--- src/rtl/uart_pkg.sv ---
// Shared UART frame constants and FSM state encoding.
// Used by both the transmitter and the receiver.
package uart_pkg;

  localparam logic START_BIT  = 1'b0;
  localparam logic STOP_BIT   = 1'b1;
  localparam logic IDLE_LEVEL = 1'b1;

  typedef enum logic [1:0] {
    ST_IDLE,
    ST_START,
    ST_DATA,
    ST_STOP
  } uart_state_e;

  function automatic int cw(input int n);
    return (n > 1) ? $clog2(n) : 1;
  endfunction

endpackage

--- src/rtl/baud_counter.sv ---
// Bit-time tick generator; counts while enabled and
// pulses bit_tick on the last cycle of each bit.
module baud_counter
  import uart_pkg::*;
#(
  parameter int CLKS_PER_BIT = 1
) (
  input  logic clk,
  input  logic reset,
  input  logic enable,
  output logic bit_tick
);

  localparam int CW = cw(CLKS_PER_BIT);
  localparam logic [CW-1:0] LAST = CW'(CLKS_PER_BIT - 1);

  logic [CW-1:0] r_cnt;

  assign bit_tick = enable && (r_cnt == LAST);

  always_ff @(posedge clk) begin
    if (!reset || !enable || bit_tick) begin
      r_cnt <= '0;
    end else begin
      r_cnt <= r_cnt + 1'b1;
    end
  end

endmodule

--- src/rtl/transmitter.sv ---
// UART transmitter: start, LSB-first data, stop; one-entry
// holding buffer for gap-free back-to-back frames.
module transmitter
  import uart_pkg::*;
#(
  parameter int CLKS_PER_BIT = 1,
  parameter int DATA_BITS    = 8
) (
  input  logic                 clk,
  input  logic                 reset,
  input  logic                 tx_start,
  input  logic [DATA_BITS-1:0] tx_data,
  output logic                 tx_ready,
  output logic                 TXD,
  output logic                 tx_busy,
  output logic                 tx_done
);

  localparam int IW = cw(DATA_BITS);
  localparam logic [IW-1:0] LAST_IDX = IW'(DATA_BITS - 1);

  uart_state_e          r_state;
  uart_state_e          w_state_n;
  logic [DATA_BITS-1:0] r_shift;
  logic [DATA_BITS-1:0] w_shift_n;
  logic [DATA_BITS-1:0] r_buf;
  logic [DATA_BITS-1:0] w_buf_n;
  logic [IW-1:0]        r_idx;
  logic [IW-1:0]        w_idx_n;
  logic                 r_buf_valid;
  logic                 w_bv_n;
  logic                 r_txd;
  logic                 w_txd_n;
  logic                 w_tick;
  logic                 w_stop_end;
  logic                 w_ready;
  logic                 w_accept;

  baud_counter #(
    .CLKS_PER_BIT(CLKS_PER_BIT)
  ) u_baud (
    .clk     (clk),
    .reset   (reset),
    .enable  (r_state != ST_IDLE),
    .bit_tick(w_tick)
  );

  // The buffer frees on the last stop cycle, so a start
  // there is accepted on the same edge as the transfer.
  assign w_stop_end = (r_state == ST_STOP) && w_tick;
  assign w_ready    = !r_buf_valid || w_stop_end;
  assign w_accept   = tx_start && w_ready;

  always_comb begin
    w_state_n = r_state;
    w_shift_n = r_shift;
    w_idx_n   = r_idx;
    w_buf_n   = r_buf;
    w_bv_n    = r_buf_valid;
    unique case (r_state)
      ST_IDLE: begin
        if (w_accept) begin
          w_state_n = ST_START;
          w_shift_n = tx_data;
        end
      end
      ST_START: begin
        if (w_tick) begin
          w_state_n = ST_DATA;
          w_idx_n   = '0;
        end
      end
      ST_DATA: begin
        if (w_tick) begin
          w_shift_n = r_shift >> 1;
          if (r_idx == LAST_IDX) begin
            w_state_n = ST_STOP;
          end else begin
            w_idx_n = r_idx + 1'b1;
          end
        end
      end
      ST_STOP: begin
        if (w_tick) begin
          if (r_buf_valid) begin
            w_state_n = ST_START;
            w_shift_n = r_buf;
            w_bv_n    = 1'b0;
          end else if (w_accept) begin
            w_state_n = ST_START;
            w_shift_n = tx_data;
          end else begin
            w_state_n = ST_IDLE;
          end
        end
      end
      default: w_state_n = ST_IDLE;
    endcase
    if (w_accept && (r_state != ST_IDLE) &&
        (r_buf_valid || !w_stop_end)) begin
      w_buf_n = tx_data;
      w_bv_n  = 1'b1;
    end
  end

  always_comb begin
    w_txd_n = IDLE_LEVEL;
    unique case (w_state_n)
      ST_START: w_txd_n = START_BIT;
      ST_DATA:  w_txd_n = w_shift_n[0];
      ST_STOP:  w_txd_n = STOP_BIT;
      default:  w_txd_n = IDLE_LEVEL;
    endcase
  end

  always_ff @(posedge clk) begin
    if (!reset) begin
      r_state     <= ST_IDLE;
      r_shift     <= '0;
      r_idx       <= '0;
      r_buf       <= '0;
      r_buf_valid <= 1'b0;
      r_txd       <= IDLE_LEVEL;
    end else begin
      r_state     <= w_state_n;
      r_shift     <= w_shift_n;
      r_idx       <= w_idx_n;
      r_buf       <= w_buf_n;
      r_buf_valid <= w_bv_n;
      r_txd       <= w_txd_n;
    end
  end

  assign TXD      = r_txd;
  assign tx_busy  = (r_state != ST_IDLE);
  assign tx_done  = w_stop_end;
  assign tx_ready = w_ready;

endmodule
--- config.mk ---
export PLATFORM = ihp-sg13g2
export DESIGN_NAME = transmitter
export DESIGN_NICKNAME = d
export VERILOG_FILES = /design/src/rtl/uart_pkg.sv /design/src/rtl/baud_counter.sv /design/src/rtl/transmitter.sv
export SDC_FILE = /design/constraint.sdc
export NUM_CORES = 1
export LEC_CHECK = 0
export ABC_CLOCK_PERIOD_IN_PS = 1800
export BUFFER_PORTS_ARGS = -buffer_cell sg13g2_buf_2
export CORE_ASPECT_RATIO = 1.2
export CORE_MARGIN = 25
export CORE_UTILIZATION = 33
export DETAILED_ROUTE_END_ITERATION = 12
export PLACE_DENSITY = 0.58
export SETUP_SLACK_MARGIN = 0.15
export SLEW_MARGIN = 20
export SYNTH_ARGS = -nofsm -noshare
export SYNTH_HDL_FRONTEND = slang
export SYNTH_HIERARCHICAL = 1
export SYNTH_SLANG_ARGS = --single-unit
--- constraint.sdc ---
create_clock -name clk -period 1.8 [get_ports clk]
set_input_delay 0.36 -clock clk [delete_from_list [all_inputs] [get_ports clk]]
set_output_delay 0.36 -clock clk [all_outputs]
set_load 0.01 [all_outputs]
Word level (Yosys, flattened, before mapping):

Index checks and enable logic that the tools add are counted.

* add/subtract/negate cells: 2
* multiply operators: 0
* divide/modulo/power cells: 0
* $lt $le $gt $ge: 0
* eq/ne operators: 10
* shifts and indexed selects: 0
* multiplexer cells: 21
* bitwise logic cells: 1
* reductions and logical operators: 22

Operators by type and width (count)
* 8-bit two-way mux: 4
* 8-bit one-hot mux with 3 select lines: 1
* 2-bit two-way mux: 5
* 3-bit two-way mux: 3
* 2-bit one-hot mux with 4 select lines: 1
* 2-bit nonzero test: 4
* 2-bit equality test, second input constant: 3
* 2-bit by 1-bit inequality test with 1-bit output, second input constant: 3
* 3-bit one-hot mux with 2 select lines: 1
* 1-bit logical AND: 5
* 1-bit two-way mux: 5
* 2-bit by 1-bit equality test with 1-bit output, second input constant: 2
* 1-bit logical NOT: 4
* 1-bit logical OR: 4
* 4-bit AND reduction: 1
* 3-bit by 1-bit adder with 3-bit output, second input constant: 1
* 3-bit equality test, second input constant: 1
* 3-bit AND reduction: 1
* 3-bit nonzero test: 1
* 2-bit logical NOT: 1
* 2-bit inequality test, second input constant: 1
* 1-bit one-hot mux with 2 select lines: 1
* 2-bit AND reduction: 1
* 1-bit adder, second input constant: 1
* 1-bit NOT: 1

* bits in registers: 24
* bits in latches: 0
* memory bits (writable): 0
* memory bits (read-only): 0
* input port bits: 11
* output and inout port bits: 4
* word-level logic and storage cells: 64
* memories: 0

Longest topological paths before layout:

Gate-level depths: netlist of run 1.

* depth in word-level cells: 11
* gate-level depth with buffers: 12
* gate-level depth less buffers: 8

Modules after synthesis:

The synthesis of run 1 kept the hierarchy.

By module, submodules not included
* transmitter: times used 1, cells an instance 176, area an instance 2645.4 um^2, seq. area each 1126.7 um^2
* baud_counter: times used 1, cells an instance 4, area an instance 76.2 um^2, seq. area each 49.0 um^2

Least setup slack after synthesis of run 1:

Ideal clock, no wire load.

* path type: register to register
* start: register r_state[1]
* end: register r_shift[3]
* library setup time: 138 ps
* data arrival time: 1317 ps
* data required time: 1662 ps
* slack: 345 ps
* cell stages (with the launch flop): 12
* clock period less this slack: 1455 ps
* path through: dfrbpq_1 > buf_8 > or2_2 > buf_1 > nor2b_2 > nand3_1 > inv_2 > o21ai_1 > buf_4 > buf_8 > a21o_1 > a221oi_1

* word-level cells in the longest chain between the ends: 9
* elaborated cells on any way between the ends: 16

Ends and longest elaborated chain
* start, declared: RTL line transmitter.sv:22 `uart_state_e r_state;`
* start signal, assigned: RTL line transmitter.sv:125 `r_state <= w_state_n;`
* 2-bit nonzero test *
* via tx_busy: RTL line transmitter.sv:15 `output logic tx_busy,`
* 1-bit logical AND *: RTL line baud_counter.sv:19 `assign bit_tick = enable && (r_cnt == LAST);`
* via w_tick: RTL line transmitter.sv:34 `logic w_tick;`
* 1-bit logical AND *: RTL line transmitter.sv:50 `assign w_stop_end = (r_state == ST_STOP) && w_tick;`
* via tx_done: RTL line transmitter.sv:16 `output logic tx_done`
* 1-bit logical OR *: RTL line transmitter.sv:51 `assign w_ready = !r_buf_valid || w_stop_end;`
* 1-bit logical AND *: RTL line transmitter.sv:52 `assign w_accept = tx_start && w_ready;`
* 8-bit two-way mux *
* 8-bit two-way mux (2 in series)
* 8-bit one-hot mux with 3 select lines *: RTL line transmitter.sv:60 `unique case (r_state)`
* end signal, assigned: RTL line transmitter.sv:126 `r_shift <= w_shift_n;`
* end, declared: RTL line transmitter.sv:24 `logic [DATA_BITS-1:0] r_shift;`

The timed path passes the listed nets; every way through them passes the cells marked *. The select of a mux whose other input is x is not followed.
A chain may end at the register's enable or synchronous reset.

Final worst setup path of run 1:

* start: register r_state[0]
* end: register r_shift[7]

* word-level cells in the longest chain between the ends: 9
* elaborated cells on any way between the ends: 16

Ends and longest elaborated chain
* 2-bit nonzero test *: RTL line transmitter.sv:44 `.enable (r_state != ST_IDLE),`
* 1-bit logical AND *: RTL line baud_counter.sv:19
* via w_tick: RTL line transmitter.sv:34
* 1-bit logical AND: RTL line transmitter.sv:50
* 1-bit logical OR: RTL line transmitter.sv:51
* 1-bit logical AND: RTL line transmitter.sv:52
* 8-bit two-way mux (3 in series)
* 8-bit one-hot mux with 3 select lines: RTL line transmitter.sv:60

Marked as above.

==> out/metrics.csv, run 1 <==
metric,value,unit
max-fanout violation count,0,
switching pwr,0.2403,mW
grt total ovfl,0,
Multi-input gate area,1241,µm²
ANT nets after route,0,
"Warnings, synthesis",4,
FF+latch area,1176,µm²
nets,240,
Inserted Diodes,0,
"worst slack, placed",0.2957,ns
CTS buffer count,5,
CP Max Fanout,7,
grt peak-use layer,Metal2,
antenna violations before repair,0,
Worst Hold Class,flip-flop to flip-flop,
fin crit period,1.457,ns
Synth Instances,180,
Crit. End Element,flip-flop,
DP Cell Count,220,
"FF+latch count, synth",24,
sequential area share after synthesis,0.4320,
Metal4 GRT Util,0,
worst setup margin,0.3428,ns
vias in the first global route,1338,
max-cap viol count,0,
Logic pwr share,0.159,
CP Class,flip-flop to flip-flop,
clk buf depth,2,
# fillers,532,
WP data required,1.86,ns
"Hold Vio Cnt, Final",0,
register share of total power,0.657,
via count,1289,
clock slew at reported path FFs,0.04,ns
GRT Metal2 Usage,0.09515,
Fin Clk Skew,0.004380,ns
status,"finished, final reports clean",
RSZ-0062 raised after global routing,no,
die height,149.5,µm
Placer Congestion,0.4601,
I/O Buffers,14,
leakage power,298.7,nW
Metal2 Wirelength,2.806,mm
setup TNS,0,ns
Int Pwr,0.9504,mW
Top Ports,15,
first-pass GRT wire length,8.157,mm
fraction of layout cells with a size suffix above 1,0.1145,
Power Total,1.191,mW
Max VDD drop,0.003391,V
"Setup violations, final",0,
CP startpoint kind,flip-flop,
worst-margin pin slew,0.3092,ns
relative slew slack,0.8767,
CTS tree,built,
Total GRT Usage,0.03626,
DR vias/cell,5.678,
DRT Wirelength,4.901,mm
period utilization,0.8096,
"Core Util, Final",0.3897,
drt pass-1 iters,4,
clk sink count,24,
largest net degree at the start of global routing,9,
full die area,19870,µm²
arrival time at the worst endpoint,1.52,ns
Switching Share,0.2018,
Root Driver,buf_4,
Rows,25,
WL per Instance,21.59,µm
Initial Utilization,0.3509,
hpwl dp,3.867,mm
Layout Cells excl Fill,227,
initial DRC count,106,
die width,132.9,µm
GRT Metal3 Usage,0.05482,
Mean Syn Cell Area,15.12,µm²
Clk network pwr share,0.185,
Metal4 Wirelength,51,µm
CTS Hold Bufs,0,
htree depth,2,
Residual DRC,0,
PD cells,394.0,nW/µm²
Worst-Skew Late Latency,0.20,ns
Fmax achieved,686.2,MHz
area growth from synthesis to layout,11.07,%
post-CTS sizing,0,
Slew Limit Fails,0,
synthesized area,2722,µm²
Synth cell types,29,
Core ar.,7757,µm²
Well-Tap Cells,0,
routed wl Metal3,2.042,mm
-- Yosys cell counts, drive strengths merged --
cell type,instances,area [µm²]
nand3,8,72.58
tiehi,2,14.52
a221oi,9,130.6
and2,8,72.58
buf,13,205.0
nor2b,2,21.77
a21o,14,177.8
xnor2,1,14.52
tielo,1,7.258
nand3b,4,50.80
and3,1,12.70
nor4,1,10.89
dfrbpq,24,1176
nor3,4,36.29
nand2,15,108.9
o21ai,27,244.9
nor2,8,61.69
nand2b,8,72.58
or2,1,10.89
or3,1,14.52
inv,14,78.02
a21oi,14,127.0
-- what timing repair did --
item | 4_1_cts | 5_1_grt
hold endpoints to repair | 0 | 0
setup buffers | 0 | 2
setup endpoints to repair | 0 | 2
-- registers in the layout (all words and copies together), names as in the netlist --
signal        flops
r_buf_valid       1
r_shift           8
r_state           2
TXD               1
r_buf             8
u_baud/r_cnt      1
r_idx             3
-- stage by stage --
stage / hold WS [ns] / instance area (µm²)
finish: 0.2988 / 3023
global route: 0.3311 / 3023
CTS: 0.2975 / 3006
detailed placement: 0.2849 / 2934
global placement: 0.2831 / 2934
floorplan: 0.2647 / 2881
-- placed cells by master (no fill, tap or decap), drive strengths merged --
cell and count:
o21ai 27, tiehi 24, nand2 15, nor2b 2, and2 8, or2 1, buf 38, a21o 14
nand3 8, xnor2 1, tielo 1, nand3b 4, dfrbpq 24, a21oi 14, nor2 8, or3 1
nor4 1, inv 14, nand2b 8, and3 1, nor3 4, a221oi 9
-- path summary, 6_finish.rpt --
check | startpoint | to | slack [ns] | depth (start not counted)
worst min-delay path | r_shift[7]$_SDFFE_PN0P_ | r_shift[7]$_SDFFE_PN0P_ | 0.30 | 2
worst max-delay path | r_state[0]$_SDFF_PN0_ | r_shift[7]$_SDFFE_PN0P_ | 0.34 | 9
worst max register to register | r_state[0]$_SDFF_PN0_ | r_shift[7]$_SDFFE_PN0P_ | 0.34 | 9
worst min register to register | r_shift[7]$_SDFFE_PN0P_ | r_shift[7]$_SDFFE_PN0P_ | 0.30 | 2
-- kinds of logic after synthesis --
logic type	after synthesis	share of synthesized area
xor gates and xnor gates	1	0.005333
buffers and inverters	27	0.1040
other	3	0.008000
and+or+nand+nor	61	0.2007
AOI/OAI and AO/OA	64	0.2500
DFF	24	0.4320
-- critical path: stages, from the launching register on --
cell      delay, ns
dfrbpq_1       0.18
or2_2          0.16
nor2b_2        0.10
nand3_1        0.09
inv_2          0.06
o21ai_1        0.26
buf_1          0.22
o21ai_1        0.09
and3_1         0.08
nor3_1         0.09
-- metal layers --
layer   share of wire  vias to the layer above
Metal1              -                      714
Metal2           0.57                      554
Metal3           0.42                       21
Metal4          0.010                        0
Metal5              0                        -
-- power by group through the flow --
| stage | clock [mW] | sequential, mW | combinational (mW) |
|---|---|---|---|
| finish | 0.220 | 0.782 | 0.189 |
| global route | 0.250 | 0.784 | 0.214 |
| CTS | 0.229 | 0.782 | 0.187 |
| detailed placement | 0 | 0.792 | 0.186 |
| global placement | 0 | 0.792 | 0.185 |
| floorplan | 0 | 0.787 | 0.158 |
-- cell type report --
class,count,area share
multi-input cells,126,0.4106
flip-flops and latches,24,0.3890
repair buffers,33,0.09064
tie cells,25,0.06002
inverters,14,0.02581
clock buffers,5,0.02401
No activity file was read; power rests on OpenSTA's default activity.
==> inputs of run 2 (changes only) <==
--- a/config.mk
+++ b/config.mk
@@ -5,7 +5,7 @@
 export SDC_FILE = /design/constraint.sdc
 export NUM_CORES = 1
 export LEC_CHECK = 0
-export ABC_CLOCK_PERIOD_IN_PS = 1800
+export ABC_CLOCK_PERIOD_IN_PS = 1400
 export BUFFER_PORTS_ARGS = -buffer_cell sg13g2_buf_2
 export CORE_ASPECT_RATIO = 1.2
 export CORE_MARGIN = 25
==> constraint.sdc (replaced) <==
create_clock -name clk -period 1.4 [get_ports clk]
set_input_delay 0.28 -clock clk [delete_from_list [all_inputs] [get_ports clk]]
set_output_delay 0.28 -clock clk [all_outputs]
set_load 0.01 [all_outputs]
==> run 2 against run 1 <==
Compared with the run above:
- power up 35%
- routed wire length up 15%
- first-iteration DRC count down 24%
- utilization up 6.3 points
- clock power up 25%
- worst hold slack worse by 0.033 ns
- global-route usage up 0.17 points
- flip-flop and latch count unchanged
- sequential share of layout area down 5.3 points
- via count up 12%
- critical path type is now flip-flop to primary output
- largest cell class unchanged
- highest routed layer unchanged
==> out/metrics.csv, run 2 (synthesized netlist as in run 1, its figures left out) <==
metric,value,unit,change
Worst-Skew Late Latency,0.19,ns,about the same
"Core Util, Final",0.4531,,+0.06339
grt total ovfl,0,,unchanged
status,"finished, final reports clean",,
Power Total,1.606,mW,+35%
"commonest non-fill, non-tap cell in the layout",o21ai_1,,
Top Ports,15,,unchanged
"commonest cells after routing, fill and taps aside","o21ai_1 (27), buf_1 (26), tiehi (24)",,
nets,267,,+11%
htree depth,2,,unchanged
worst path cell trace,or2_2 > nor2b_2 > nand3_1 > buf_4 > buf_1 > buf_8 > nand2_2 > buf_2,,
fraction of layout cells with a size suffix above 1,0.2638,,+0.1492
hpwl dp,4.010,mm,+3.7%
arrival time at the worst endpoint,1.07,ns,-0.45 ns
CTS tree,built,,
Initial Utilization,0.3509,,unchanged
Well-Tap Cells,0,,unchanged
DP Cell Count,227,,+3.2%
Max stage delay on crit path,0.20,ns,-0.06 ns
Residual DRC,0,,unchanged
max-cap viol count,0,,unchanged
largest net degree at the start of global routing,9,,unchanged
PD cells,456.9,nW/µm²,+16%
Rows,25,,unchanged
WL per Instance,22.25,µm,+3.1%
Worst Hold Class,input port to flip-flop,,
max-fanout violation count,0,,unchanged
Placer Congestion,0.4951,,+7.6%
clk sink count,24,,unchanged
first-pass GRT wire length,8.517,mm,+4.4%
Crit. End Element,primary output,,
initial DRC count,81,,-24%
antenna violations before repair,0,,unchanged
Max VDD drop,0.003819,V,+13%
CP startpoint kind,flip-flop,,
vias in the first global route,1395,,+4.3%
# fillers,504,,-5.3%
Worst Hold End,r_buf[2]$_SDFFE_PN0P_,,
Root Driver,buf_4,,
"Hold Vio Cnt, Final",0,,unchanged
Fmax achieved,742.0,MHz,
CTS Hold Bufs,0,,unchanged
DRT Wirelength,5.652,mm,+15%
DR vias/cell,5.661,,-0.30%
clk buf depth,2,,unchanged
via count,1438,,+12%
RSZ-0062 raised after global routing,yes,,
worst reg2reg endpoint,r_shift[4]$_SDFFE_PN0P_,,
Layout Cells excl Fill,254,,+12%
setup TNS,0,ns,unchanged
die height,149.5,µm,unchanged
I/O Buffers,14,,unchanged
WP data required,1.12,ns,-0.74 ns
Buf/Inv on CP,4,,+2
"Setup violations, final",0,,unchanged
fin crit period,1.348,ns,
full die area,19870,µm²,unchanged
CP Max Fanout,3,,-4
largest delay contributor family on the critical path,buffers and inverters,,
CTS buffer count,5,,unchanged
relative slew slack,0.9191,,+0.04241
CP Class,flip-flop to primary output,,
Core ar.,7757,µm²,unchanged
worst-margin pin slew,0.2029,ns,-0.1063 ns
"worst slack, placed",0.06612,ns,-0.2296 ns
ANT nets after route,0,,unchanged
area growth from synthesis to layout,29.13,%,
die width,132.9,µm,unchanged
WHS Path Cells,3,,+1
worst setup margin,0.05232,ns,-0.2905 ns
Fin Clk Skew,0.003695,ns,-0.0006851 ns
Slew Limit Fails,0,,unchanged
Total GRT Usage,0.03794,,+0.001683
clock slew at reported path FFs,0.05,ns,about the same
drt pass-1 iters,4,,unchanged
period utilization,0.9626,,
CP max stage cell,dfrbpq_2,,
largest registers,"r_buf (8), r_shift (8), r_idx (3)",,
hold_sp,tx_data[2],,
RR Startpoint,r_state[0]$_SDFF_PN0_,,
leakage power,277.8,nW,-7.0%
Register-to-Register Path Depth,10,,+1
Reg2Reg Setup Slack,0.06,ns,-0.28 ns
Inserted Diodes,0,,unchanged
-- run 2: timing repair --
item,in CTS,in global routing
endpoints found under the setup margin,19,24
pin swaps,4,11
resized for setup,13,30
hold endpoints to repair,0,0
setup buffers,16,6
-- run 2: worst register-to-register path: cells and delay by family (launching register included) --
kind,cells,stage delay [ns]
buffers and inverters,4,0.38
AO/OA/AOI/OAI,3,0.37
AND/OR/NAND/NOR,3,0.28
flip-flops,1,0.20
-- run 2: metal layers --
metal   vias to the layer above  routed length [µm]  track usage  part of all wire
Metal1                      769                   -            -                 -
Metal2                      648                3235      0.09939              0.57
Metal3                       21                2302      0.05750              0.41
Metal4                        0                 114            0             0.020
Metal5                        -                   0            0                 0
-- run 2: through the flow --
stage / hold slack, ns / area, µm²
2_1_floorplan: 0.2647 / 2905
3_3_place_gp: 0.2768 / 3019
3_5_place_dp: 0.2799 / 3019
4_1_cts: 0.2583 / 3279
5_1_grt: 0.2589 / 3514
6_report: 0.2661 / 3514
-- run 2: worst max-delay path by stage --
stage | from | to | cells after the start
detailed placement | r_state[1]$_SDFF_PN0_ | r_shift[7]$_SDFFE_PN0P_ | 10
global route | r_state[0]$_SDFF_PN0_ | r_shift[4]$_SDFFE_PN0P_ | 10
CTS | r_state[0]$_SDFF_PN0_ | tx_ready | 6
finish | r_state[0]$_SDFF_PN0_ | tx_ready | 8
floorplan | r_state[1]$_SDFF_PN0_ | r_shift[3]$_SDFFE_PN0P_ | 11
global placement | r_state[1]$_SDFF_PN0_ | r_shift[5]$_SDFFE_PN0P_ | 7
-- run 2: area by class of cell --
class                           instances  area, µm²  share of cell area
Inverter                               14      83.46             0.02375
Tie cell                               25      181.4             0.05163
Multi-Input combinational cell        126       1339              0.3810
Sequential cell                        24       1179              0.3356
Timing Repair Buffer                   60      658.6              0.1874
Clock buffer                            5      72.58             0.02065
-- run 2: report_power, final --
| part | total, mW | switching, mW | internal (mW) |
|---|---|---|---|
| Combinational | 0.322 | 0.166 | 0.155 |
| Clock | 0.276 | 0.144 | 0.132 |
| Sequential | 1.01 | 0.0195 | 0.989 |
| Total | 1.61 | 0.329 | 1.28 |
==> inputs of run 3 (changes only) <==
--- a/config.mk
+++ b/config.mk
@@ -9,9 +9,9 @@
 export BUFFER_PORTS_ARGS = -buffer_cell sg13g2_buf_2
 export CORE_ASPECT_RATIO = 1.2
 export CORE_MARGIN = 25
-export CORE_UTILIZATION = 33
+export CORE_UTILIZATION = 25
 export DETAILED_ROUTE_END_ITERATION = 12
-export PLACE_DENSITY = 0.58
+export PLACE_DENSITY = 0.48
 export SETUP_SLACK_MARGIN = 0.15
 export SLEW_MARGIN = 20
 export SYNTH_ARGS = -nofsm -noshare
==> run 3 against run 2 <==
Compared with the run above:
- flip-flop and latch count unchanged
- clock skew about the same
- worst setup slack better by 0.059 ns
- power up 0.96%
- register-to-register slack better by 0.05 ns
- critical path type is now flip-flop to flip-flop
- worst hold slack worse by 0.0056 ns
- global-route usage down 0.61 points
- non-clock buffer count down 11
==> out/metrics.csv, run 3 (synthesized netlist as in run 1, its figures left out) <==
metric,value,unit,change
status,"finished, final reports clean",,
largest registers,"r_buf (8), r_shift (8), r_idx (3)",,
I/O Buffers,14,,unchanged
fin crit period,1.289,ns,-0.05894 ns
arrival time at the worst endpoint,1.34,ns,+0.27 ns
"Hold Vio Cnt, Final",0,,unchanged
Crit. End Element,flip-flop,,
CTS tree,built,,
vias in the first global route,1338,,-4.1%
WL per Instance,23.38,µm,+5.1%
Residual DRC,0,,unchanged
relative slew slack,0.9088,,-0.01030
htree depth,2,,unchanged
largest net degree at the start of global routing,9,,unchanged
CP startpoint kind,flip-flop,,
Worst-Skew Late Latency,0.20,ns,about the same
Fmax achieved,776.0,MHz,+4.6%
CP Max Fanout,8,,+5
# fillers,723,,+43%
CTS buffer count,5,,unchanged
Layout Cells excl Fill,243,,-4.3%
Hold WS,0.2605,ns,-0.005616 ns
fraction of layout cells with a size suffix above 1,0.2469,,-0.01687
drt pass-1 iters,4,,unchanged
clk buf depth,2,,unchanged
Max stage delay on crit path,0.19,ns,about the same
period utilization,0.9205,,-0.04210
grt total ovfl,0,,unchanged
Worst Hold Class,input port to flip-flop,,
Placer Congestion,0.4559,,-7.9%
setup TNS,0,ns,unchanged
Total GRT Usage,0.03187,,-0.006072
die height,164.3,µm,+9.9%
clock slew at reported path FFs,0.05,ns,about the same
area growth from synthesis to layout,24.87,%,
RSZ-0062 raised after global routing,yes,,
Initial Utilization,0.2626,,-0.08832
DRT Wirelength,5.681,mm,+0.51%
Core ar.,10370,µm²,+34%
Slew Limit Fails,0,,unchanged
Well-Tap Cells,0,,unchanged
PD cells,477.0,nW/µm²,+4.4%
max-cap viol count,0,,unchanged
Register-to-Register Path Depth,8,,-2
hpwl dp,4.102,mm,+2.3%
die width,145.2,µm,+9.3%
worst path cell trace,or2_2 > nor2b_2 > nand3_1 > o21ai_1 > buf_4 > buf_8 > o21ai_1 > a221oi_1,,
Top Ports,15,,unchanged
Max VDD drop,0.003777,V,-1.1%
post-route cell area,3398,µm²,-3.3%
clk sink count,24,,unchanged
"commonest non-fill, non-tap cell in the layout",o21ai_1,,
"Setup violations, final",0,,unchanged
Fin Clk Skew,0.004005,ns,+0.0003106 ns
worst-margin pin slew,0.2287,ns,+0.02582 ns
full die area,23860,µm²,+20%
first-pass GRT wire length,8.553,mm,+0.42%
Rows,29,,+16%
"worst slack, placed",0.01713,ns,-0.04899 ns
worst setup margin,0.1113,ns,+0.05894 ns
WHS Path Cells,3,,unchanged
DR vias/cell,5.654,,-0.13%
CP max stage cell,dfrbpq_1,,
DP Cell Count,225,,-0.88%
max-fanout violation count,0,,unchanged
initial DRC count,153,,+89%
CTS Hold Bufs,0,,unchanged
via count,1374,,-4.5%
CP Class,flip-flop to flip-flop,,
nets,256,,-4.1%
Inserted Diodes,0,,unchanged
antenna violations before repair,0,,unchanged
WP data required,1.45,ns,+0.33 ns
"most used cell, CP",o21ai_1,,
Post-DP Area,2996,µm²,-0.78%
ANT nets after route,0,,unchanged
Root Driver,buf_4,,
"commonest cells after routing, fill and taps aside","o21ai_1 (27), tiehi (24), dfrbpq_1 (23)",,
leakage power,444.7,nW,+60%
run 3: changes by cell type in the layout (fill, tap and decap cells not counted), moves of 2 or more:
cell     previous run  this run
buf_1              26        17
a21oi_2             8         6
nand2_2            10         7
a21oi_1             6         8
nand2_1             5         8
run 3: path summary, 6_finish.rpt:
path | from | endpoint | slack (ns)
worst min register to register | r_idx[2]$_SDFFE_PN0P_ | r_idx[2]$_SDFFE_PN0P_ | 0.29
worst min-delay path | tx_data[6] | r_buf[6]$_SDFFE_PN0P_ | 0.26
worst max-delay path | r_state[0]$_SDFF_PN0_ | r_shift[5]$_SDFFE_PN0P_ | 0.11
worst max register to register | r_state[0]$_SDFF_PN0_ | r_shift[5]$_SDFFE_PN0P_ | 0.11
run 3: metrics by stage:
| step | power (mW) | utilization |
|---|---|---|
| finish | 1.621 | 0.3278 |
| global route | 1.694 | 0.3278 |
| CTS | 1.591 | 0.3084 |
| detailed placement | 1.272 | 0.2890 |
| global placement | 1.273 | 0.2890 |
| floorplan | 1.223 | - |
run 3: power by group:
group / internal, mW / switching (mW) / total [mW]
clock network: 0.132 / 0.161 / 0.293
logic: 0.157 / 0.165 / 0.323
registers: 0.987 / 0.0182 / 1.01
run 3: cell type report:
cell class	count	area, µm²	area share
tie	25	181.4	0.05339
multi-input combinational	126	1328	0.3908
inverter	14	78.02	0.02296
clock buffer	5	72.58	0.02136
sequential	24	1178	0.3465
timing repair buffer	49	560.7	0.1650
run 3: what timing repair did:
item | 4_1_cts | 5_1_grt
setup buffers | 9 | 4
setup endpoints to repair | 20 | 22
pin swaps | 10 | 14
hold endpoints to repair | 0 | 0
gates resized for setup | 16 | 28
run 3: metal layers:
metal | part of all wire | track usage | routed length (µm)
Metal2 | 0.56 | 0.08309 | 3162
Metal3 | 0.41 | 0.04659 | 2305
Metal4 | 0.037 | 0.002926 | 213
Metal5 | 0 | 0 | 0
run 3: worst max-delay path: cells and delay by family, from the launching register on:
| kind | cells | cell delay [ns] |
|---|---|---|
| AND/OR/NAND/NOR | 3 | 0.36 |
| AO/OA/AOI/OAI | 3 | 0.36 |
| buffers and inverters | 2 | 0.24 |
| flip-flops | 1 | 0.19 |
